===== src/rtl/mem_stage_ctrl_if.sv =====
// Bundle of execute-side, data-memory and write-back signals around the MEM stage.
// The slave modport is the stage controller; master is its surrounding pipeline/memory.
interface mem_stage_ctrl_if;
  logic        ex_valid;
  logic        MEM_WE;
  logic        MEM_REG;
  logic        DE_WE;
  logic [31:0] alu_result;
  logic [31:0] store_data;
  logic [4:0]  rd;
  logic        stall;
  logic        dmem_req;
  logic        dmem_we;
  logic [31:0] dmem_addr;
  logic [31:0] dmem_wdata;
  logic        dmem_ack;
  logic [31:0] dmem_rdata;
  logic        wb_valid;
  logic        wb_we;
  logic [4:0]  wb_rd;
  logic [31:0] wb_data;
  logic        err;

  modport slave (
    input  ex_valid, MEM_WE, MEM_REG, DE_WE, alu_result, store_data, rd,
    input  dmem_ack, dmem_rdata,
    output stall, dmem_req, dmem_we, dmem_addr, dmem_wdata,
    output wb_valid, wb_we, wb_rd, wb_data, err
  );

  modport master (
    output ex_valid, MEM_WE, MEM_REG, DE_WE, alu_result, store_data, rd,
    output dmem_ack, dmem_rdata,
    input  stall, dmem_req, dmem_we, dmem_addr, dmem_wdata,
    input  wb_valid, wb_we, wb_rd, wb_data, err
  );
endinterface


===== src/rtl/mem_stage_ctrl.sv =====
// MEM pipeline stage controller: passes ALU results through in one cycle and runs
// aligned loads/stores against a data memory with an ack timeout.
module mem_stage_ctrl #(
  parameter int unsigned TIMEOUT = 255
) (
  input logic            clk,
  input logic            rst_n,
  mem_stage_ctrl_if.slave bus
);

  localparam logic [0:0] IDLE   = 1'b0;
  localparam logic [0:0] ACCESS = 1'b1;
  localparam logic [7:0] TMO_LAST = 8'(TIMEOUT - 32'd1);

  logic [0:0]  state_r, state_s;
  logic [7:0]  wait_cnt_r, wait_cnt_s;
  logic [31:0] addr_r, addr_s;
  logic [31:0] wdata_r, wdata_s;
  logic [4:0]  rd_r, rd_s;
  logic        store_r, store_s;
  logic        wb_valid_r, wb_valid_s;
  logic        wb_we_r, wb_we_s, wb_we_raw_s;
  logic [4:0]  wb_rd_r, wb_rd_s;
  logic [31:0] wb_data_r, wb_data_s;
  logic        err_r, err_s;
  logic        mem_op_s;

  assign mem_op_s = bus.MEM_WE | bus.MEM_REG;

  // Next-state and write-back result selection
  always_comb begin
    state_s     = state_r;
    wait_cnt_s  = wait_cnt_r;
    addr_s      = addr_r;
    wdata_s     = wdata_r;
    rd_s        = rd_r;
    store_s     = store_r;
    wb_valid_s  = 1'b0;
    wb_we_raw_s = wb_we_r;
    wb_rd_s     = wb_rd_r;
    wb_data_s   = wb_data_r;
    err_s       = 1'b0;
    case (state_r)
      IDLE: begin
        if (bus.ex_valid) begin
          if (!mem_op_s) begin
            wb_valid_s  = 1'b1;
            wb_we_raw_s = bus.DE_WE;
            wb_rd_s     = bus.rd;
            wb_data_s   = bus.alu_result;
          end else if (bus.alu_result[1:0] == 2'b00) begin
            state_s    = ACCESS;
            wait_cnt_s = 8'd0;
            addr_s     = bus.alu_result;
            wdata_s    = bus.store_data;
            rd_s       = bus.rd;
            store_s    = bus.MEM_WE;
          end else begin
            wb_valid_s  = 1'b1;
            wb_we_raw_s = 1'b0;
            wb_rd_s     = bus.rd;
            err_s       = 1'b1;
          end
        end else begin
          state_s = IDLE;
        end
      end
      ACCESS: begin
        // An ack in the final wait cycle takes priority over the timeout
        if (bus.dmem_ack) begin
          state_s    = IDLE;
          wb_valid_s = 1'b1;
          wb_rd_s    = rd_r;
          if (store_r) begin
            wb_we_raw_s = 1'b0;
            wb_data_s   = 32'd0;
          end else begin
            wb_we_raw_s = 1'b1;
            wb_data_s   = bus.dmem_rdata;
          end
        end else if (wait_cnt_r == TMO_LAST) begin
          state_s     = IDLE;
          wb_valid_s  = 1'b1;
          wb_we_raw_s = 1'b0;
          wb_rd_s     = rd_r;
          err_s       = 1'b1;
        end else begin
          wait_cnt_s = wait_cnt_r + 8'd1;
        end
      end
      default: begin
        state_s = IDLE;
      end
    endcase
    wb_we_s = wb_we_raw_s & (wb_rd_s != 5'd0);
  end

  // State, latched access and write-back registers
  always_ff @(posedge clk or negedge rst_n) begin
    if (!rst_n) begin
      state_r    <= IDLE;
      wait_cnt_r <= 8'd0;
      addr_r     <= 32'd0;
      wdata_r    <= 32'd0;
      rd_r       <= 5'd0;
      store_r    <= 1'b0;
      wb_valid_r <= 1'b0;
      wb_we_r    <= 1'b0;
      wb_rd_r    <= 5'd0;
      wb_data_r  <= 32'd0;
      err_r      <= 1'b0;
    end else begin
      state_r    <= state_s;
      wait_cnt_r <= wait_cnt_s;
      addr_r     <= addr_s;
      wdata_r    <= wdata_s;
      rd_r       <= rd_s;
      store_r    <= store_s;
      wb_valid_r <= wb_valid_s;
      wb_we_r    <= wb_we_s;
      wb_rd_r    <= wb_rd_s;
      wb_data_r  <= wb_data_s;
      err_r      <= err_s;
    end
  end

  assign bus.stall      = (state_r == ACCESS);
  assign bus.dmem_req   = (state_r == ACCESS);
  assign bus.dmem_we    = (state_r == ACCESS) & store_r;
  assign bus.dmem_addr  = addr_r;
  assign bus.dmem_wdata = wdata_r;
  assign bus.wb_valid   = wb_valid_r;
  assign bus.wb_we      = wb_we_r;
  assign bus.wb_rd      = wb_rd_r;
  assign bus.wb_data    = wb_data_r;
  assign bus.err        = err_r;

endmodule


===== src/flat_wrapper.sv =====
// flat-port wrapper written by rule: the top's interface ports become plain ports
module mem_stage_ctrl_flat 
#(
  parameter int unsigned TIMEOUT = 255
)
  (clk, rst_n, bus_ex_valid, bus_MEM_WE, bus_MEM_REG, bus_DE_WE, bus_alu_result, bus_store_data, bus_rd, bus_dmem_ack, bus_dmem_rdata, bus_stall, bus_dmem_req, bus_dmem_we, bus_dmem_addr, bus_dmem_wdata, bus_wb_valid, bus_wb_we, bus_wb_rd, bus_wb_data, bus_err);
  mem_stage_ctrl_if bus_i ();
  input logic clk;
  input logic rst_n;
  input wire logic [$bits(bus_i.ex_valid)-1:0] bus_ex_valid;
  input wire logic [$bits(bus_i.MEM_WE)-1:0] bus_MEM_WE;
  input wire logic [$bits(bus_i.MEM_REG)-1:0] bus_MEM_REG;
  input wire logic [$bits(bus_i.DE_WE)-1:0] bus_DE_WE;
  input wire logic [$bits(bus_i.alu_result)-1:0] bus_alu_result;
  input wire logic [$bits(bus_i.store_data)-1:0] bus_store_data;
  input wire logic [$bits(bus_i.rd)-1:0] bus_rd;
  input wire logic [$bits(bus_i.dmem_ack)-1:0] bus_dmem_ack;
  input wire logic [$bits(bus_i.dmem_rdata)-1:0] bus_dmem_rdata;
  output wire logic [$bits(bus_i.stall)-1:0] bus_stall;
  output wire logic [$bits(bus_i.dmem_req)-1:0] bus_dmem_req;
  output wire logic [$bits(bus_i.dmem_we)-1:0] bus_dmem_we;
  output wire logic [$bits(bus_i.dmem_addr)-1:0] bus_dmem_addr;
  output wire logic [$bits(bus_i.dmem_wdata)-1:0] bus_dmem_wdata;
  output wire logic [$bits(bus_i.wb_valid)-1:0] bus_wb_valid;
  output wire logic [$bits(bus_i.wb_we)-1:0] bus_wb_we;
  output wire logic [$bits(bus_i.wb_rd)-1:0] bus_wb_rd;
  output wire logic [$bits(bus_i.wb_data)-1:0] bus_wb_data;
  output wire logic [$bits(bus_i.err)-1:0] bus_err;
  assign bus_i.ex_valid = bus_ex_valid;
  assign bus_i.MEM_WE = bus_MEM_WE;
  assign bus_i.MEM_REG = bus_MEM_REG;
  assign bus_i.DE_WE = bus_DE_WE;
  assign bus_i.alu_result = bus_alu_result;
  assign bus_i.store_data = bus_store_data;
  assign bus_i.rd = bus_rd;
  assign bus_i.dmem_ack = bus_dmem_ack;
  assign bus_i.dmem_rdata = bus_dmem_rdata;
  assign bus_stall = bus_i.stall;
  assign bus_dmem_req = bus_i.dmem_req;
  assign bus_dmem_we = bus_i.dmem_we;
  assign bus_dmem_addr = bus_i.dmem_addr;
  assign bus_dmem_wdata = bus_i.dmem_wdata;
  assign bus_wb_valid = bus_i.wb_valid;
  assign bus_wb_we = bus_i.wb_we;
  assign bus_wb_rd = bus_i.wb_rd;
  assign bus_wb_data = bus_i.wb_data;
  assign bus_err = bus_i.err;
  mem_stage_ctrl #(.TIMEOUT(TIMEOUT)) u_core (.clk(clk), .rst_n(rst_n), .bus(bus_i));
endmodule

===== config.mk =====
export PLATFORM = asap7
export DESIGN_NAME = mem_stage_ctrl_flat
export DESIGN_NICKNAME = d
export VERILOG_FILES = /design/src/rtl/mem_stage_ctrl_if.sv /design/src/rtl/mem_stage_ctrl.sv /design/src/flat_wrapper.sv
export SDC_FILE = /design/constraint.sdc
export NUM_CORES = 1
export LEC_CHECK = 0
export ABC_AREA = 1
export BUFFER_PORTS_ARGS = -buffer_cell BUFx4_ASAP7_75t_R
export CELL_PAD_IN_SITES_DETAIL_PLACEMENT = 2
export CELL_PAD_IN_SITES_GLOBAL_PLACEMENT = 2
export CORE_MARGIN = 1.5
export CORE_UTILIZATION = 30
export CORNER = TC
export DETAILED_ROUTE_END_ITERATION = 8
export PLACE_DENSITY_LB_ADDON = 0.05
export SLEW_MARGIN = 20
export SYNTH_ARGS = -nofsm -noshare
export SYNTH_HDL_FRONTEND = slang
export SYNTH_SLANG_ARGS = --single-unit

===== constraint.sdc =====
# times in ps, capacitances in fF
create_clock -name clk -period 290 [get_ports clk]
set_input_delay 43.5 -clock clk [delete_from_list [all_inputs] [get_ports clk]]
set_output_delay 43.5 -clock clk [all_outputs]
set_load 1 [all_outputs]

===== asap7_excerpts/config.mk =====
# Excerpt of asap7/config.mk
# The design's config.mk overrides what is set with ?=.
export DONT_USE_CELLS          = *x1p*_ASAP7* *xp*_ASAP7*
export DONT_USE_CELLS          += SDF* ICG*
export MIN_ROUTING_LAYER       ?= M2
export MIN_CLK_ROUTING_LAYER   ?= M4
export MAX_ROUTING_LAYER       ?= M7

===== asap7_excerpts/tech.lef =====
# Excerpt of asap7/lef/asap7_tech_1x_201209.lef
LAYER M1
  TYPE ROUTING ;
  DIRECTION VERTICAL ;
  PITCH 0.036 ;
  WIDTH 0.018 ;
END M1
LAYER M2
  TYPE ROUTING ;
  DIRECTION HORIZONTAL ;
  WIDTH 0.018 ;
  PITCH 0.045 0.036 ;
END M2
LAYER M3
  TYPE ROUTING ;
  DIRECTION VERTICAL ;
  PITCH 0.036 ;
  WIDTH 0.018 ;
END M3
LAYER M4
  TYPE ROUTING ;
  DIRECTION HORIZONTAL ;
  PITCH 0.048 ;
  WIDTH 0.024 ;
END M4
LAYER M5
  TYPE ROUTING ;
  DIRECTION VERTICAL ;
  PITCH 0.048 ;
  WIDTH 0.024 ;
END M5
LAYER M6
  TYPE ROUTING ;
  DIRECTION HORIZONTAL ;
  PITCH 0.064 ;
  WIDTH 0.032 ;
END M6
LAYER M7
  TYPE ROUTING ;
  DIRECTION VERTICAL ;
  PITCH 0.064 ;
  WIDTH 0.032 ;
  TYPE ROUTING ;
  DIRECTION VERTICAL ;
END M7
# Excerpt of asap7/lef/asap7sc7p5t_28_R_1x_220121a.lef
SITE asap7sc7p5t
  CLASS CORE ;
  SIZE 0.054 BY 0.270 ;
END asap7sc7p5t

===== asap7_excerpts/setRC.tcl =====
# Excerpt of asap7/setRC.tcl
# Resistance in kohm and capacitance in fF, per um of wire. Final timing uses extracted values instead.
set_layer_rc -layer M2 -resistance 4.62311E-02 -capacitance 1.84542E-01
set_layer_rc -layer M3 -resistance 3.63251E-02 -capacitance 1.53955E-01
set_layer_rc -layer M4 -resistance 2.03083E-02 -capacitance 1.89434E-01
set_layer_rc -layer M5 -resistance 1.93005E-02 -capacitance 1.71593E-01
set_layer_rc -layer M6 -resistance 1.18619E-02 -capacitance 1.76146E-01
set_layer_rc -layer M7 -resistance 1.25311E-02 -capacitance 1.47030E-01
set_wire_rc -signal -resistance 3.23151E-02 -capacitance 1.73323E-01
set_wire_rc -clock -resistance 5.13971E-02 -capacitance 1.44549E-01

===== asap7_excerpts/cells.lib =====
/* An excerpt, not the whole library; the values are those that the flow read. Cells: for some kinds
   of gate, the type with the most total area after synthesis of run 1. It also covers part of the
   worst setup path after layout of run 1. Delay tables are given for some arcs of that path, cut to
   the rows and columns near its slews and loads. Further tables are examples, with their first few
   index points only. Units and nominal conditions, the same in each file, are given once. Other
   cells, attributes and tables are omitted. */
/* asap7/lib/NLDM/asap7sc7p5t_AO_RVT_TT_nldm_211120.lib.gz */
library (asap7sc7p5t_AO_RVT_TT_nldm_211120) {
  delay_model : table_lookup;
  capacitive_load_unit (1,ff);
  leakage_power_unit : "1pW";
  time_unit : "1ps";
  voltage_unit : "1V";
  nom_temperature : 25;
  nom_voltage : 0.7;
  operating_conditions (PVT_0P7V_25C) {
    process : 1;
    temperature : 25;
    voltage : 0.7;
  }
  lu_table_template (delay_template_7x7_x1) {
    variable_1 : input_net_transition;
    variable_2 : total_output_net_capacitance;
  }
  cell (AO21x1_ASAP7_75t_R) {
    area : 0.08748;
    leakage_power () {
      value : 121.333;
    }
    pin (Y) {
      direction : output;
      function : "(A1 * A2) + (B)";
    }
    pin (A1) {
      direction : input;
      capacitance : 0.556025;
    }
    pin (A2) {
      direction : input;
      capacitance : 0.57002;
    }
    pin (B) {
      direction : input;
      capacitance : 0.570737;
    }
  }
  cell (AOI21x1_ASAP7_75t_R) {
    area : 0.11664;
    pin (Y) {
      direction : output;
      function : "(!A1 * !B) + (!A2 * !B)";
      timing () {
        related_pin : "A2";
        timing_sense : negative_unate;
        timing_type : combinational;
        cell_rise (delay_template_7x7_x1) {
          index_1 ("20, 40");
          index_2 ("0.36, 0.72");
          values ( \
            "12.4691, 14.1163", \
            "15.6743, 17.6764" \
          );
        }
      }
    }
    pin (A1) {
      direction : input;
      capacitance : 1.11252;
    }
    pin (A2) {
      direction : input;
      capacitance : 0.963289;
    }
    pin (B) {
      direction : input;
      capacitance : 1.13437;
    }
  }
}
/* asap7/lib/NLDM/asap7sc7p5t_INVBUF_RVT_TT_nldm_220122.lib.gz */
library (asap7sc7p5t_INVBUF_RVT_TT_nldm_211120) {
  lu_table_template (delay_template_7x7_x1) {
    variable_1 : input_net_transition;
    variable_2 : total_output_net_capacitance;
  }
  cell (BUFx6f_ASAP7_75t_R) {
    area : 0.1458;
    pin (Y) {
      direction : output;
      function : "A";
      timing () {
        related_pin : "A";
        timing_sense : positive_unate;
        timing_type : combinational;
        cell_fall (delay_template_7x7_x1) {
          index_1 ("10, 20, 40");
          index_2 ("2.88, 5.76");
          values ( \
            "17.6858, 19.9362", \
            "21.2604, 23.4789", \
            "27.2737, 29.6023" \
          );
        }
      }
    }
    pin (A) {
      direction : input;
      capacitance : 1.20287;
    }
  }
  cell (INVx1_ASAP7_75t_R) {
    area : 0.04374;
    leakage_power () {
      value : 51.1588;
    }
    pin (Y) {
      direction : output;
      function : "!A";
    }
    pin (A) {
      direction : input;
      capacitance : 0.619928;
    }
  }
  cell (INVx4_ASAP7_75t_R) {
    area : 0.08748;
    pin (Y) {
      direction : output;
      function : "!A";
      timing () {
        related_pin : "A";
        timing_sense : negative_unate;
        timing_type : combinational;
        cell_rise (delay_template_7x7_x1) {
          index_1 ("20, 40, 80");
          index_2 ("2.88, 5.76, 11.52, 23.04");
          values ( \
            "11.1416, 14.9496, 20.9625, 32.5006", \
            "14.9641, 20.2065, 28.0286, 40.0879", \
            "20.1329, 27.3178, 38.2356, 54.0581" \
          );
        }
      }
    }
    pin (A) {
      direction : input;
      capacitance : 2.33645;
    }
  }
}
/* asap7/lib/NLDM/asap7sc7p5t_SEQ_RVT_TT_nldm_220123.lib */
library (asap7sc7p5t_SEQ_RVT_TT_nldm_220123) {
  power_lut_template (passive_power_template_7x1) {
    variable_1 : input_transition_time;
  }
  cell (DFFASRHQNx1_ASAP7_75t_R) {
    area : 0.37908;
    leakage_power () {
      value : 288.555;
    }
    pin (QN) {
      direction : output;
      function : "IQN";
    }
    pin (CLK) {
      direction : input;
      capacitance : 0.462899;
      internal_power () {
        when : "(!D * !RESETN * !SETN * !QN)";
        rise_power (passive_power_template_7x1) {
          index_1 ("5, 10");
          values ( \
            "0.267014, 0.264108" \
          );
        }
      }
    }
    pin (D) {
      direction : input;
      capacitance : 0.561679;
    }
    pin (RESETN) {
      direction : input;
      capacitance : 0.73979;
    }
    pin (SETN) {
      direction : input;
      capacitance : 1.07945;
    }
    ff (IQN,IQNN) {
      clear : "!SETN";
      clocked_on : "CLK";
      next_state : "!D";
      preset : "!RESETN";
    }
  }
}
/* asap7/lib/NLDM/asap7sc7p5t_SIMPLE_RVT_TT_nldm_211120.lib.gz */
library (asap7sc7p5t_SIMPLE_RVT_TT_nldm_211120) {
  lu_table_template (delay_template_7x7_x1) {
    variable_1 : input_net_transition;
    variable_2 : total_output_net_capacitance;
  }
  power_lut_template (power_template_7x7_x1) {
    variable_1 : input_transition_time;
    variable_2 : total_output_net_capacitance;
  }
  cell (NAND2x2_ASAP7_75t_R) {
    area : 0.1458;
    pin (Y) {
      direction : output;
      function : "(!A) + (!B)";
      timing () {
        related_pin : "A";
        timing_sense : negative_unate;
        timing_type : combinational;
        cell_fall (delay_template_7x7_x1) {
          index_1 ("10, 20, 40");
          index_2 ("2.88, 5.76");
          values ( \
            "10.8969, 15.0795", \
            "13.0343, 17.5274", \
            "16.1821, 21.4643" \
          );
        }
      }
    }
    pin (A) {
      direction : input;
      capacitance : 1.92205;
    }
    pin (B) {
      direction : input;
      capacitance : 2.03952;
    }
  }
  cell (NOR2x1_ASAP7_75t_R) {
    area : 0.08748;
    leakage_power () {
      value : 82.0628;
    }
    pin (Y) {
      direction : output;
      function : "(!A * !B)";
      internal_power () {
        related_pin : "B";
        rise_power (power_template_7x7_x1) {
          index_1 ("5, 10, 20");
          index_2 ("0.72, 1.44");
          values ( \
            "0.228081, 0.232551", \
            "0.22085, 0.227728", \
            "0.215885, 0.21955" \
          );
        }
      }
    }
    pin (A) {
      direction : input;
      capacitance : 1.00136;
    }
    pin (B) {
      direction : input;
      capacitance : 1.01718;
    }
  }
  cell (NOR2x2_ASAP7_75t_R) {
    area : 0.1458;
    pin (Y) {
      direction : output;
      function : "(!A * !B)";
      timing () {
        related_pin : "B";
        timing_sense : negative_unate;
        timing_type : combinational;
        cell_fall (delay_template_7x7_x1) {
          index_1 ("40, 80");
          index_2 ("2.88, 5.76");
          values ( \
            "19.7415, 26.3428", \
            "26.1443, 35.2838" \
          );
        }
      }
    }
    pin (A) {
      direction : input;
      capacitance : 1.93079;
    }
    pin (B) {
      direction : input;
      capacitance : 2.05083;
    }
  }
  cell (OR3x1_ASAP7_75t_R) {
    area : 0.08748;
    pin (Y) {
      direction : output;
      function : "(A) + (B) + (C)";
      timing () {
        related_pin : "B";
        timing_sense : positive_unate;
        timing_type : combinational;
        cell_fall (delay_template_7x7_x1) {
          index_1 ("10, 20");
          index_2 ("1.44, 2.88");
          values ( \
            "32.1562, 38.094", \
            "34.5532, 40.4876" \
          );
        }
      }
    }
    pin (A) {
      direction : input;
      capacitance : 0.591509;
    }
    pin (B) {
      direction : input;
      capacitance : 0.553062;
    }
    pin (C) {
      direction : input;
      capacitance : 0.553348;
    }
  }
}

Use of the excerpt's cells after synthesis of run 1
{"cell_type": "DFFASRHQNx1", "count": 119, "total_area_um2": 45.111}
{"cell_type": "NOR2x1", "count": 84, "total_area_um2": 7.348}
{"cell_type": "AO21x1", "count": 73, "total_area_um2": 6.386}
{"cell_type": "INVx1", "count": 124, "total_area_um2": 5.424}
{"cell_type": "AOI21x1", "count": 10, "total_area_um2": 1.166}
{"cell_type": "NOR2x2", "count": 2, "total_area_um2": 0.292}
{"cell_type": "OR3x1", "count": 2, "total_area_um2": 0.175}
{"cell_type": "NAND2x2", "count": 1, "total_area_um2": 0.146}
{"cell_type": "INVx4", "count": 1, "total_area_um2": 0.087}
{"cell_type": "types not in the excerpt (17)", "count": 181, "total_area_um2": 18.429}
{"cell_type": "total", "count": 597, "total_area_um2": 84.564}

Slew, load and delay along the final worst setup path of run 1
Extracted parasitics: loads include the wires, and delays are computed at the effective capacitance, not at the whole load.
{"block": "layout_path_start", "kind": "register -> register", "launch_clock_arrival_ps": 81.6}
{"cell_type": "DFFASRHQNx1", "arc": "CLK to QN", "edges": "rise to fall", "input_wire_delay_ps": 0.0, "input_transition_ps": 13.9, "fanout": 4, "output_load_fF": 3.58, "arc_delay_ps": 73.4}
{"cell_type": "BUFx3", "arc": "A to Y", "edges": "fall to fall", "input_wire_delay_ps": 0.1, "input_transition_ps": 43.7, "fanout": 2, "output_load_fF": 2.23, "arc_delay_ps": 30.2}
{"cell_type": "BUFx6f", "arc": "A to Y", "edges": "fall to fall", "input_wire_delay_ps": 0.2, "input_transition_ps": 11.1, "fanout": 2, "output_load_fF": 3.30, "arc_delay_ps": 18.3}
{"cell_type": "NOR2x2", "arc": "B to Y", "edges": "fall to rise", "input_wire_delay_ps": 0.5, "input_transition_ps": 8.8, "fanout": 2, "output_load_fF": 1.91, "arc_delay_ps": 10.5}
{"cell_type": "INVx2", "arc": "A to Y", "edges": "rise to fall", "input_wire_delay_ps": 0.1, "input_transition_ps": 13.6, "fanout": 1, "output_load_fF": 1.19, "arc_delay_ps": 7.6}
{"cell_type": "AOI21x1", "arc": "B to Y", "edges": "fall to rise", "input_wire_delay_ps": 0.1, "input_transition_ps": 7.5, "fanout": 3, "output_load_fF": 4.27, "arc_delay_ps": 24.9}
{"cell_type": "NOR2x2", "arc": "B to Y", "edges": "rise to fall", "input_wire_delay_ps": 0.4, "input_transition_ps": 44.4, "fanout": 3, "output_load_fF": 3.93, "arc_delay_ps": 22.8}
{"cell_type": "INVx4", "arc": "A to Y", "edges": "fall to rise", "input_wire_delay_ps": 0.4, "input_transition_ps": 25.2, "fanout": 5, "output_load_fF": 6.23, "arc_delay_ps": 16.4}
{"cell_type": "NAND2x2", "arc": "A to Y", "edges": "rise to fall", "input_wire_delay_ps": 1.0, "input_transition_ps": 20.7, "fanout": 3, "output_load_fF": 2.90, "arc_delay_ps": 13.1}
{"cell_type": "OR3x1", "arc": "B to Y", "edges": "fall to fall", "input_wire_delay_ps": 0.3, "input_transition_ps": 15.0, "fanout": 2, "output_load_fF": 1.83, "arc_delay_ps": 34.9}
{"cell_type": "AOI21x1", "arc": "A2 to Y", "edges": "fall to rise", "input_wire_delay_ps": 0.1, "input_transition_ps": 20.4, "fanout": 1, "output_load_fF": 0.65, "arc_delay_ps": 13.8}
{"block": "layout_capture", "arrival_ps": 350.8, "required_time_ps": 351.5, "path_slack_ps": 0.6}

==> results of run 1 <==
## sequential cells by signal, indices dropped and copies added, names as in the netlist
signal                 count
u_core.store_r             1
u_core.bus.wb_valid        1
u_core.bus.wb_we           1
u_core.rd_r                5
u_core.bus.dmem_addr      32
u_core.wait_cnt_r          8
u_core.bus.wb_rd           5
u_core.bus.err             1
u_core.bus.dmem_wdata     32
u_core.bus.dmem_req        1
u_core.bus.wb_data        32
## what timing repair did
item / 4_1_cts / 5_1_grt
setup buffers: 2 / 1
hold buffers: 71 / 0
pin swaps: 0 / 7
endpoints found under the setup margin: 4 / 27
resized for setup: 9 / 10
hold endpoints to repair: 104 / 0
gates cloned: 1 / 1
## worst register-to-register path, stage delays in order, from the launching register on
cell and delay [ps]:
DFFASRHQNx1 73, BUFx3 30, BUFx6f 18, NOR2x2 11, INVx2 8, AOI21x1 25
NOR2x2 23, INVx4 17, NAND2x2 14, OR3x1 35, AOI21x1 14
## cell usage after synthesis (all sizes together)
cell type and n:
INV 128, DFFASRHQN 119, NOR2 86, AO21 73
NAND2 48, OA21 35, AO22 32, BUF 32
AOI21 10, NAND3 10, AND2 5, AND3 5
OAI21 5, AO32 2, OR3 2, NOR3 1
OAI22 1, OR2 1, TIEHI 1, XOR2 1
## area by class of cell
| class | instances | area, sq um |
|---|---|---|
| flip-flops and latches | 119 | 45.1 |
| fillers | 1869 | 149 |
| repair buffers | 306 | 30.1 |
| well taps | 122 | 3.56 |
| clock buffers | 24 | 4.68 |
| tie cells | 119 | 5.21 |
| clock inverters | 5 | 0.423 |
| multi-input cells | 317 | 31.6 |
| inverters | 128 | 5.70 |
## layer usage
| metal | track usage, % | vias up | wire length (um) |
|---|---|---|---|
| M1 | - | 2553 | - |
| M2 | 17.3 | 3801 | 995 |
| M3 | 16.3 | 385 | 1250 |
| M4 | 2.68 | 141 | 191 |
| M5 | 2.85 | 0 | 151 |
| M6 | 0 | 0 | 0 |
| M7 | 0 | - | 0 |
## how the worst min path moves through the flow
stage / from / end / slack [ps]
6_report: rst_n / u_core.wait_cnt_r[2]$_DFFE_PN0P_ / 4
5_1_grt: bus_store_data[31] / u_core.bus.dmem_wdata[31]$_DFFE_PN0P_ / 0.2
4_1_cts: rst_n / u_core.wait_cnt_r[2]$_DFFE_PN0P_ / 2
3_5_place_dp: u_core.bus.dmem_addr[0]$_DFFE_PN0P_ / u_core.bus.dmem_addr[0]$_DFFE_PN0P_ / 61
3_3_place_gp: u_core.bus.dmem_addr[1]$_DFFE_PN0P_ / u_core.bus.dmem_addr[1]$_DFFE_PN0P_ / 60
2_1_floorplan: rst_n / u_core.bus.dmem_addr[0]$_DFFE_PN0P_ / 22
## kinds of logic (layout without fill, tap and decap cells)
logic type,count (synthesis),count (layout)
XOR/XNOR,1,1
AND/OR/NAND/NOR,158,158
other,1,119
flip-flops,119,119
buffers and inverters,160,463
AO/OA/AOI/OAI,158,158
## metrics by stage
step | util, % | power [W]
finish | 45.8 | 0.00184
global route | 45.8 | 0.00190
CTS | 45.6 | 0.00185
detailed placement | 41.6 | 0.00128
global placement | 41.6 | 0.00127
floorplan | - | 0.000993
## cell usage in the layout (no fill, tap or decap), types with 7 or more instances in the layout
cell type      n
BUFx4        215
INVx1        123
DFFASRHQNx1  119
TIEHIx1      119
NOR2x1        82
AO21x1        72
BUFx2         71
NAND2x1       46
OA21x2        35
AO22x1        32
BUFx10        19
AOI21x1       10
NAND3x1       10
BUFx3          9
BUFx6f         7
## where the power goes
| group | switching (W) | leakage (nW) | internal (W) |
|---|---|---|---|
| logic | 0.000252 | 63.8 | 0.000372 |
| registers | 0.0000895 | 20.8 | 0.000581 |
| clock network | 0.000204 | 7.39 | 0.000337 |
==> reports/summary.txt, run 1 <==
Final Net Count = 1,116
N_diodes = 0
Simple-gate share of the synthesized area = 17.6%
Top-area cell type share of the netlist area = 53.3%
DRT iter0 DRCs = 212
CP Capture Type = register
Setup Slack @ Placement = -2.21 ps
Post-synthesis cell count = 597
Worst r2r dst = u_core.wait_cnt_r[5]$_DFFE_PN0P_
Placed instance area = 115 sq um
DPL Wire Length = 1.81 mm
R2R setup slack = 0.6 ps
Die W = 19.8 um
Vias = 6,880
Site Rows = 61
GR Overflow Total = 0
Clock transition at the registers of the reported paths = 14 ps
Vias per cell = 6.04
RSZ-0062 raised after global routing = true
Critical-path maximum fanout = 5
Period minus WS final = 289 ps
Adder-Cell Fraction of Synth Area = 0%
#FFs+latches synth = 119
Req. time, crit path = 351 ps
Share of cells above drive strength 1 = 38.3%
Relative slew slack = 62.3%
Placeable Area = 276 sq um
Status = complete, no violations
Sequential share of the synthesized area = 53.3%
Port bufs = 214
Compound-cell area share of the yosys netlist = 19.3%
CP delay by family, top = simple AND/OR/NAND/NOR gates
Worst skew pair latency = 83 ps
Area leader, netlist = DFFASRHQNx1
Top cells by area, synth = DFFASRHQNx1 (53%), NOR2x1 (8.7%), AO21x1 (7.6%)
DRC = 0
Largest family of logic cells by synthesized area = compound AO/OA/AOI/OAI gates
Final antenna-violating net count = 0
Worst-path cell chain = BUFx3 -> BUFx6f -> NOR2x2 -> INVx2 -> AOI21x1 -> NOR2x2 -> INVx4 -> NAND2x2 -> OR3x1 -> AOI21x1
FMAX = 3460 MHz
Htree depth = 4
Total GRT Usage = 8.00%
Worst slew pin tran = 121 ps
Worst vdd ir = 3.66 mV
Clock sinks = 119
Setup TNS = 0 ps
Worst-case clock buffer depth = 2
Worst Setup EP = u_core.wait_cnt_r[5]$_DFFE_PN0P_
Initial Utilization = 30.7%
Leak Pwr = 92.0 nW
Reg2reg start = u_core.bus.dmem_req$_DFF_PN0_
Fin crit share = 99.8%
Design Area, Final = 126 sq um
First-pass GRT wire length = 3.94 mm
Area grow syn2layout = 49.4%
Largest net degree at the start of global routing = 73
Setup CP Type = reg2reg
Mapped Area = 84.6 sq um
Placed cell count = 1,035
WHS = 4.22 ps
Final Hold Vio Count = 0
Critical path launch point type = register
Wire length per cell = 2.27 um
Min setup slack post-route = 0.647 ps
Critical path depth = 10
Area share of xor/xnor cells in the synthesized design = 0.207%
Final Non-Filler Cells = 1,140
Setup-failing EPs final = 0
Distinct cell type count after synthesis = 26
Vias in the first global route = 7,213
Max cap viols = 0
PD cells = 14,500 nW/um^2
CTS root buffer = BUFx4
Hold Path Class = in2async
DRT Pass-1 Iters = 4
Avg Cell Area, Syn = 0.142 sq um
Cts bufs inserted = 17
Die H = 19.8 um
Worst R2R Path Depth = 10
Critical path's slowest cell = DFFASRHQNx1
CP bufs+invs = 4
Critical Path Start = u_core.bus.dmem_req$_DFF_PN0_
Routability-driven placement congestion ratio = 0.539
Crit path DAT = 351 ps
Number of I/O pins = 215
Final Skew = 4.58 ps
Routed WL = 2.58 mm
DIE AREA = 392 sq um
Ys Warns = 1
CTS tree = done
Max Slew Vio Count = 0
CP max stage delay = 73 ps
Power figures use the tool's default switching activity.
==> run 2, diff against run 1 <==
CTS_BUF_LIST = BUFx16f_ASAP7_75t_R   (was unset)
==> reports/summary.txt, run 2 (same netlist as run 1, synthesis figures left out) <==
CTS root buffer = BUFx16f
Leak Pwr = 88.5 nW (-3.8%)
Final antenna-violating net count = 0 (unchanged)
Failing checks = setup timing
CTS tree = done
Site Rows = 61 (unchanged)
Clock sinks = 119 (unchanged)
FMAX = 3100 MHz (-10%)
Req. time, crit path = 339 ps (-13 ps)
Die W = 19.8 um (unchanged)
Wire length per cell = 2.25 um (-0.76%)
DRT Pass-1 Iters = 4 (unchanged)
Setup-failing EPs final = 29 (+29)
Hold Path Class = in2async
CP max stage delay = 62 ps (-11 ps)
DIE AREA = 392 sq um (unchanged)
Total GRT Usage = 7.46% (-0.54 points)
Placeable Area = 276 sq um (unchanged)
Worst vdd ir = 6.66 mV (+82%)
First-pass GRT wire length = 3.68 mm (-6.4%)
CP Capture Type = register
Vias = 6,497 (-5.6%)
Final Net Count = 1,046 (-6.3%)
Routed WL = 2.41 mm (-6.8%)
PD cells = 15,800 nW/um^2 (+8.5%)
Initial Utilization = 30.7% (unchanged)
CP delay by family, top = simple AND/OR/NAND/NOR gates
Max Slew Vio Count = 0 (unchanged)
Pint = 0.00135 W (+5.0%)
Clock power frac = 33.7% (+4.2 points)
Sw Pwr = 0.000573 W (+5.1%)
Worst r2r dst = u_core.bus.dmem_wdata[11]$_DFFE_PN0P_
Die H = 19.8 um (unchanged)
Setup Slack @ Placement = -2.21 ps (unchanged)
Period minus WS final = 322 ps (+33.0 ps)
GR Overflow Total = 0 (unchanged)
Critical path launch point type = register
Setup CP Type = reg2reg
Routability-driven placement congestion ratio = 0.539 (unchanged)
Crit path DAT = 371 ps (+20 ps)
Share of cells above drive strength 1 = 34.2% (-4.1 points)
Final Skew = 5.19 ps (+0.607 ps)
Cts bufs inserted = 17 (unchanged)
Most common cell after layout, fill and taps aside = BUFx4
Port bufs = 214 (unchanged)
Htree depth = 4 (unchanged)
RSZ-0062 raised after global routing = true
Worst slew pin tran = 222 ps (+101 ps)
Largest net degree at the start of global routing = 145 (+99%)
Reg power frac = 35.0% (-1.5 points)
Critical-path maximum fanout = 72 (+67)
Status = finished with violations
Worst R2R Path Depth = 6 (-4)
Reg2reg start = u_core.bus.dmem_req$_DFF_PN0_
Final core occ = 44.3% (-1.5 points)
Area grow syn2layout = 44.6%
Sw Ratio = 29.7% (about the same)
Worst-case clock buffer depth = 2 (unchanged)
Relative slew slack = 30.7% (-32 points)
N_diodes = 0 (unchanged)
DRT iter0 DRCs = 189 (-11%)
Clock transition at the registers of the reported paths = 11 ps (-2 ps)
Worst skew pair latency = 60 ps (-23 ps)
Worst-path cell chain = BUFx3 -> AND2x2 -> AND3x2 -> BUFx24 -> NOR2x1 -> AO21x1
Number of I/O pins = 215 (unchanged)
Fill cells = 1,788 (-4.3%)
Most frequent cells in the layout = BUFx4 (214), INVx1 (123), DFFASRHQNx1 (119), TIEHIx1 (119), NOR2x1 (77)
Min setup slack post-route = -32.4 ps (-33.0 ps)
CP bufs+invs = 2 (-2)
Fin crit share = 111% (+11 points)
Final Hold Vio Count = 0 (unchanged)
DPL Wire Length = 1.81 mm (unchanged)
DRC = 0 (unchanged)
Vias per cell = 6.07 (+0.61%)
Max cap viols = 0 (unchanged)
Critical Path Start = u_core.bus.dmem_req$_DFF_PN0_
R2R setup slack = -32 ps (-33 ps)
Logic pwr share = 31.4% (-2.6 points)
Critical path's slowest cell = DFFASRHQNx1
Vias in the first global route = 6,731 (-6.7%)
-- run 2: cell types whose count changed in the layout (fill, tap and decap cells not counted), moves of 4 or more --
cell     delta
BUFx6f      -4
NOR2x1      -5
NOR2x2      +5
BUFx3       +5
INVx2       +7
BUFx8       -4
BUFx16f    +17
BUFx2      -70
BUFx10     -19
-- run 2: power by group through the flow --
stage / Clock (W) / Combinational [W] / Sequential, W
floorplan: 0 / 0.000322 / 0.000671
global placement: 0 / 0.000598 / 0.000677
detailed placement: 0 / 0.000606 / 0.000679
CTS: 0.000658 / 0.000610 / 0.000673
global route: 0.000675 / 0.000642 / 0.000682
finish: 0.000649 / 0.000605 / 0.000674
-- run 2: per-stage QoR --
stage / cell area, sq um / TNS [ps] / std cells / power (W) / hold WS [ps]
2_1_floorplan: 89.7 / -11.8 / 715 / 0.000993 / 22.3
3_5_place_dp: 115 / -2.21 / 1035 / 0.00128 / 60.5
4_1_cts: 121 / 0 / 1067 / 0.00194 / 9.19
3_3_place_gp: 115 / 0 / 1035 / 0.00127 / 59.9
5_1_grt: 122 / -2.92 / 1070 / 0.00200 / 10.3
6_report: 122 / -667 / 1070 / 0.00193 / 7.71
-- run 2: what timing repair did --
| action | 4_1_cts | 5_1_grt |
|---|---|---|
| hold buffers | 1 | 0 |
| setup buffers | 2 | 2 |
| cloned | 0 | 1 |
| endpoints found under the hold margin | 6 | 0 |
| setup endpoints to repair | 2 | 44 |
| gates resized for setup | 2 | 9 |
-- run 2: worst max path at each step --
stage | to | slack [ps] | cells past startpoint
after global routing | u_core.bus.wb_we$_DFF_PN0_ | -3 | 10
after floorplan | u_core.wait_cnt_r[5]$_DFFE_PN0P_ | -8 | 10
after CTS | bus_stall | 2 | 3
after global placement | u_core.wait_cnt_r[3]$_DFFE_PN0P_ | 9 | 5
final | u_core.bus.dmem_wdata[11]$_DFFE_PN0P_ | -32 | 6
after detailed placement | u_core.wait_cnt_r[2]$_DFFE_PN0P_ | -2 | 5
-- run 2: final cells by class --
| type | count | area, sq um | share of cell area, % |
|---|---|---|---|
| Multi-Input combinational cell | 317 | 31.8 | 26.0 |
| Tie cell | 119 | 5.21 | 4.26 |
| Clock buffer | 17 | 5.45 | 4.46 |
| Inverter | 128 | 5.70 | 4.66 |
| Tap cell | 122 | 3.56 | 2.91 |
| Clock inverter | 12 | 0.831 | 0.680 |
| Timing Repair Buffer | 236 | 24.6 | 20.1 |
| Sequential cell | 119 | 45.1 | 36.9 |
-- run 2: layer usage --
layer | wire length, um | part of all wire (%) | vias up | GRT usage [%]
M7 | 0 | 0 | - | 0
M6 | 0 | 0 | 0 | 0
M5 | 155 | 6.4 | 0 | 2.94
M4 | 184 | 7.6 | 137 | 2.82
M3 | 1130 | 47 | 353 | 14.8
M2 | 937 | 39 | 3594 | 16.1
M1 | - | - | 2413 | -
==> run 3, diff against run 2 <==
CORE_ASPECT_RATIO = 0.8   (was unset)
==> reports/summary.txt, run 3 (same netlist as run 1, synthesis figures left out) <==
Status = complete, no violations
Critical path's slowest cell = DFFASRHQNx1
PD cells = 15,800 nW/um^2 (about the same)
Die W = 21.8 um (+10%)
Worst-case clock buffer depth = 2 (unchanged)
Worst skew pair latency = 62 ps (+2 ps)
Setup CP Type = reg2reg
Max Slew Vio Count = 0 (unchanged)
Critical Path Start = u_core.bus.dmem_req$_DFF_PN0_
Wire length per cell = 2.29 um (+2.0%)
Die H = 18.0 um (-9.0%)
CTS tree = done
Final core occ = 43.8% (-0.52 points)
DRC = 0 (unchanged)
Crit path top cell by count = BUFx3
Cts bufs inserted = 17 (unchanged)
Setup-failing EPs final = 0 (-100%)
M4 WL = 223 um (+21%)
Final Net Count = 1,052 (+0.57%)
Placeable Area = 278 sq um (+0.93%)
Routability-driven placement congestion ratio = 0.561 (+4.2%)
R2R setup slack = 12 ps (+44 ps)
Worst R2R Path Depth = 7 (+1)
Final Total Pwr = 0.00192 W (-0.19%)
Share of cells above drive strength 1 = 33.4% (-0.74 points)
CTS root buffer = BUFx16f
Vias in the first global route = 6,701 (-0.45%)
Hold Path Class = in2async
CP max stage delay = 61 ps (about the same)
Area grow syn2layout = 44.2%
Routed length on M3 = 1.10 mm (-3.0%)
Worst vdd ir = 5.88 mV (-12%)
Critical-path maximum fanout = 22 (-69%)
Reg2reg start = u_core.bus.dmem_req$_DFF_PN0_
Routed WL = 2.45 mm (+1.7%)
Vias per cell = 6.08 (about the same)
N_diodes = 0 (unchanged)
Fin crit share = 96.0% (-15 points)
DIE AREA = 392 sq um (+0.15%)
Port bufs = 214 (unchanged)
Period minus WS final = 278 ps (-44.0 ps)
Initial Utilization = 30.4% (-0.28 points)
Design Area, Final = 122 sq um (-0.25%)
Final antenna-violating net count = 0 (unchanged)
Worst r2r dst = u_core.bus.dmem_wdata[30]$_DFFE_PN0P_
FMAX = 3590 MHz (+16%)
Leak Pwr = 88.6 nW (about the same)
Most frequent cells in the layout = BUFx4 (214), INVx1 (128), DFFASRHQNx1 (119), TIEHIx1 (119), NOR2x1 (84)
Number of I/O pins = 215 (unchanged)
Max cap viols = 0 (unchanged)
Worst slew pin tran = 158 ps (-63.4 ps)
Relative slew slack = 50.5% (+20 points)
Worst Setup EP = u_core.bus.dmem_wdata[30]$_DFFE_PN0P_
Placed instance area = 115 sq um (+0.56%)
Final Skew = 7.30 ps (+2.10 ps)
RSZ-0062 raised after global routing = false
Clock transition at the registers of the reported paths = 11 ps (about the same)
Total GRT Usage = 7.68% (+0.23 points)
CP Capture Type = register
Final Hold Vio Count = 0 (unchanged)
Crit path DAT = 329 ps (-42 ps)
Critical path launch point type = register
Vias = 6,484 (-0.20%)
Clock sinks = 119 (unchanged)
First-pass GRT wire length = 3.77 mm (+2.3%)
M2 WL = 977 um (+4.3%)
DPL Wire Length = 1.92 mm (+6.0%)
Htree depth = 4 (unchanged)
Site Rows = 55 (-9.8%)
Most common cell after layout, fill and taps aside = BUFx4
Largest net degree at the start of global routing = 45 (-69%)
Worst-path cell chain = BUFx3 -> AND2x2 -> AND3x1 -> BUFx6f -> BUFx3 -> NOR2x1 -> AO21x1
GR Overflow Total = 0 (unchanged)
DRT Pass-1 Iters = 4 (unchanged)
Req. time, crit path = 341 ps (+2 ps)
DRT iter0 DRCs = 108 (-43%)
[run 3: changes by cell type in the layout (fill, tap and decap cells not counted), sizes merged]
cell	change
BUF	+6
INV	+3
[run 3: metrics by stage]
step                      std cells  hold WS (ps)  TNS (ps)  worst slack [ps]
final                          1067          6.66         0              11.6
after global routing           1067          7.67         0              1.31
after CTS                      1067          2.16         0              1.02
after detailed placement       1033          59.3         0              18.7
after global placement         1033          59.4         0              23.1
after floorplan                 715          22.3     -11.8             -8.03
[run 3: area by class of cell]
class                   count  area (sq um)
clock inverters            15         0.904
multi-input cells         317          31.4
inverters                 128          5.69
clock buffers              17          5.45
flip-flops and latches    119          45.1
well taps                 110          3.21
repair buffers            242          25.0
tie cells                 119          5.21
fillers                  1739           156
[run 3: what timing repair did]
| item | 4_1_cts | 5_1_grt |
|---|---|---|
| resized for setup | 2 | 1 |
| endpoints found under the hold margin | 1 | 0 |
| hold buffers | 1 | 0 |
| setup buffers | 1 | 0 |
| endpoints found under the setup margin | 2 | 2 |
[run 3: report_power, final]
group          internal [W]  switching [W]  leakage [nW]
Combinational      0.000359       0.000245          58.3
Clock              0.000412       0.000235          9.52
Sequential         0.000583      0.0000894          20.8
Total               0.00135       0.000570          88.6
[run 3: worst min-delay path by stage]
| stage | start | end | slack [ps] | cells after the start |
|---|---|---|---|---|
| detailed placement | u_core.bus.dmem_addr[1]$_DFFE_PN0P_ | u_core.bus.dmem_addr[1]$_DFFE_PN0P_ | 59 | 1 |
| global placement | u_core.wait_cnt_r[5]$_DFFE_PN0P_ | u_core.wait_cnt_r[5]$_DFFE_PN0P_ | 59 | 1 |
| CTS | bus_store_data[21] | u_core.bus.dmem_wdata[21]$_DFFE_PN0P_ | 2 | 2 |
| floorplan | rst_n | u_core.bus.dmem_addr[0]$_DFFE_PN0P_ | 22 | 0 |
| finish | rst_n | u_core.bus.dmem_wdata[3]$_DFFE_PN0P_ | 7 | 2 |
| global route | bus_store_data[21] | u_core.bus.dmem_wdata[21]$_DFFE_PN0P_ | 8 | 2 |
[run 3: layer usage]
layer | vias up | global-route usage [%] | share of wire [%]
M7 | - | 0 | 0
M6 | 0 | 0 | 0
M5 | 0 | 3.26 | 6.1
M4 | 161 | 3.70 | 9.1
M3 | 355 | 14.4 | 45
M2 | 3541 | 16.6 | 40
M1 | 2427 | - | -
[run 3: worst max-delay path: cells and delay by family (launching register included)]
family	cells	cell delay (ps)
AND/OR/NAND/NOR	3	77
AO/OA/AOI/OAI	1	24
flip-flops	1	61
buffers and inverters	3	100
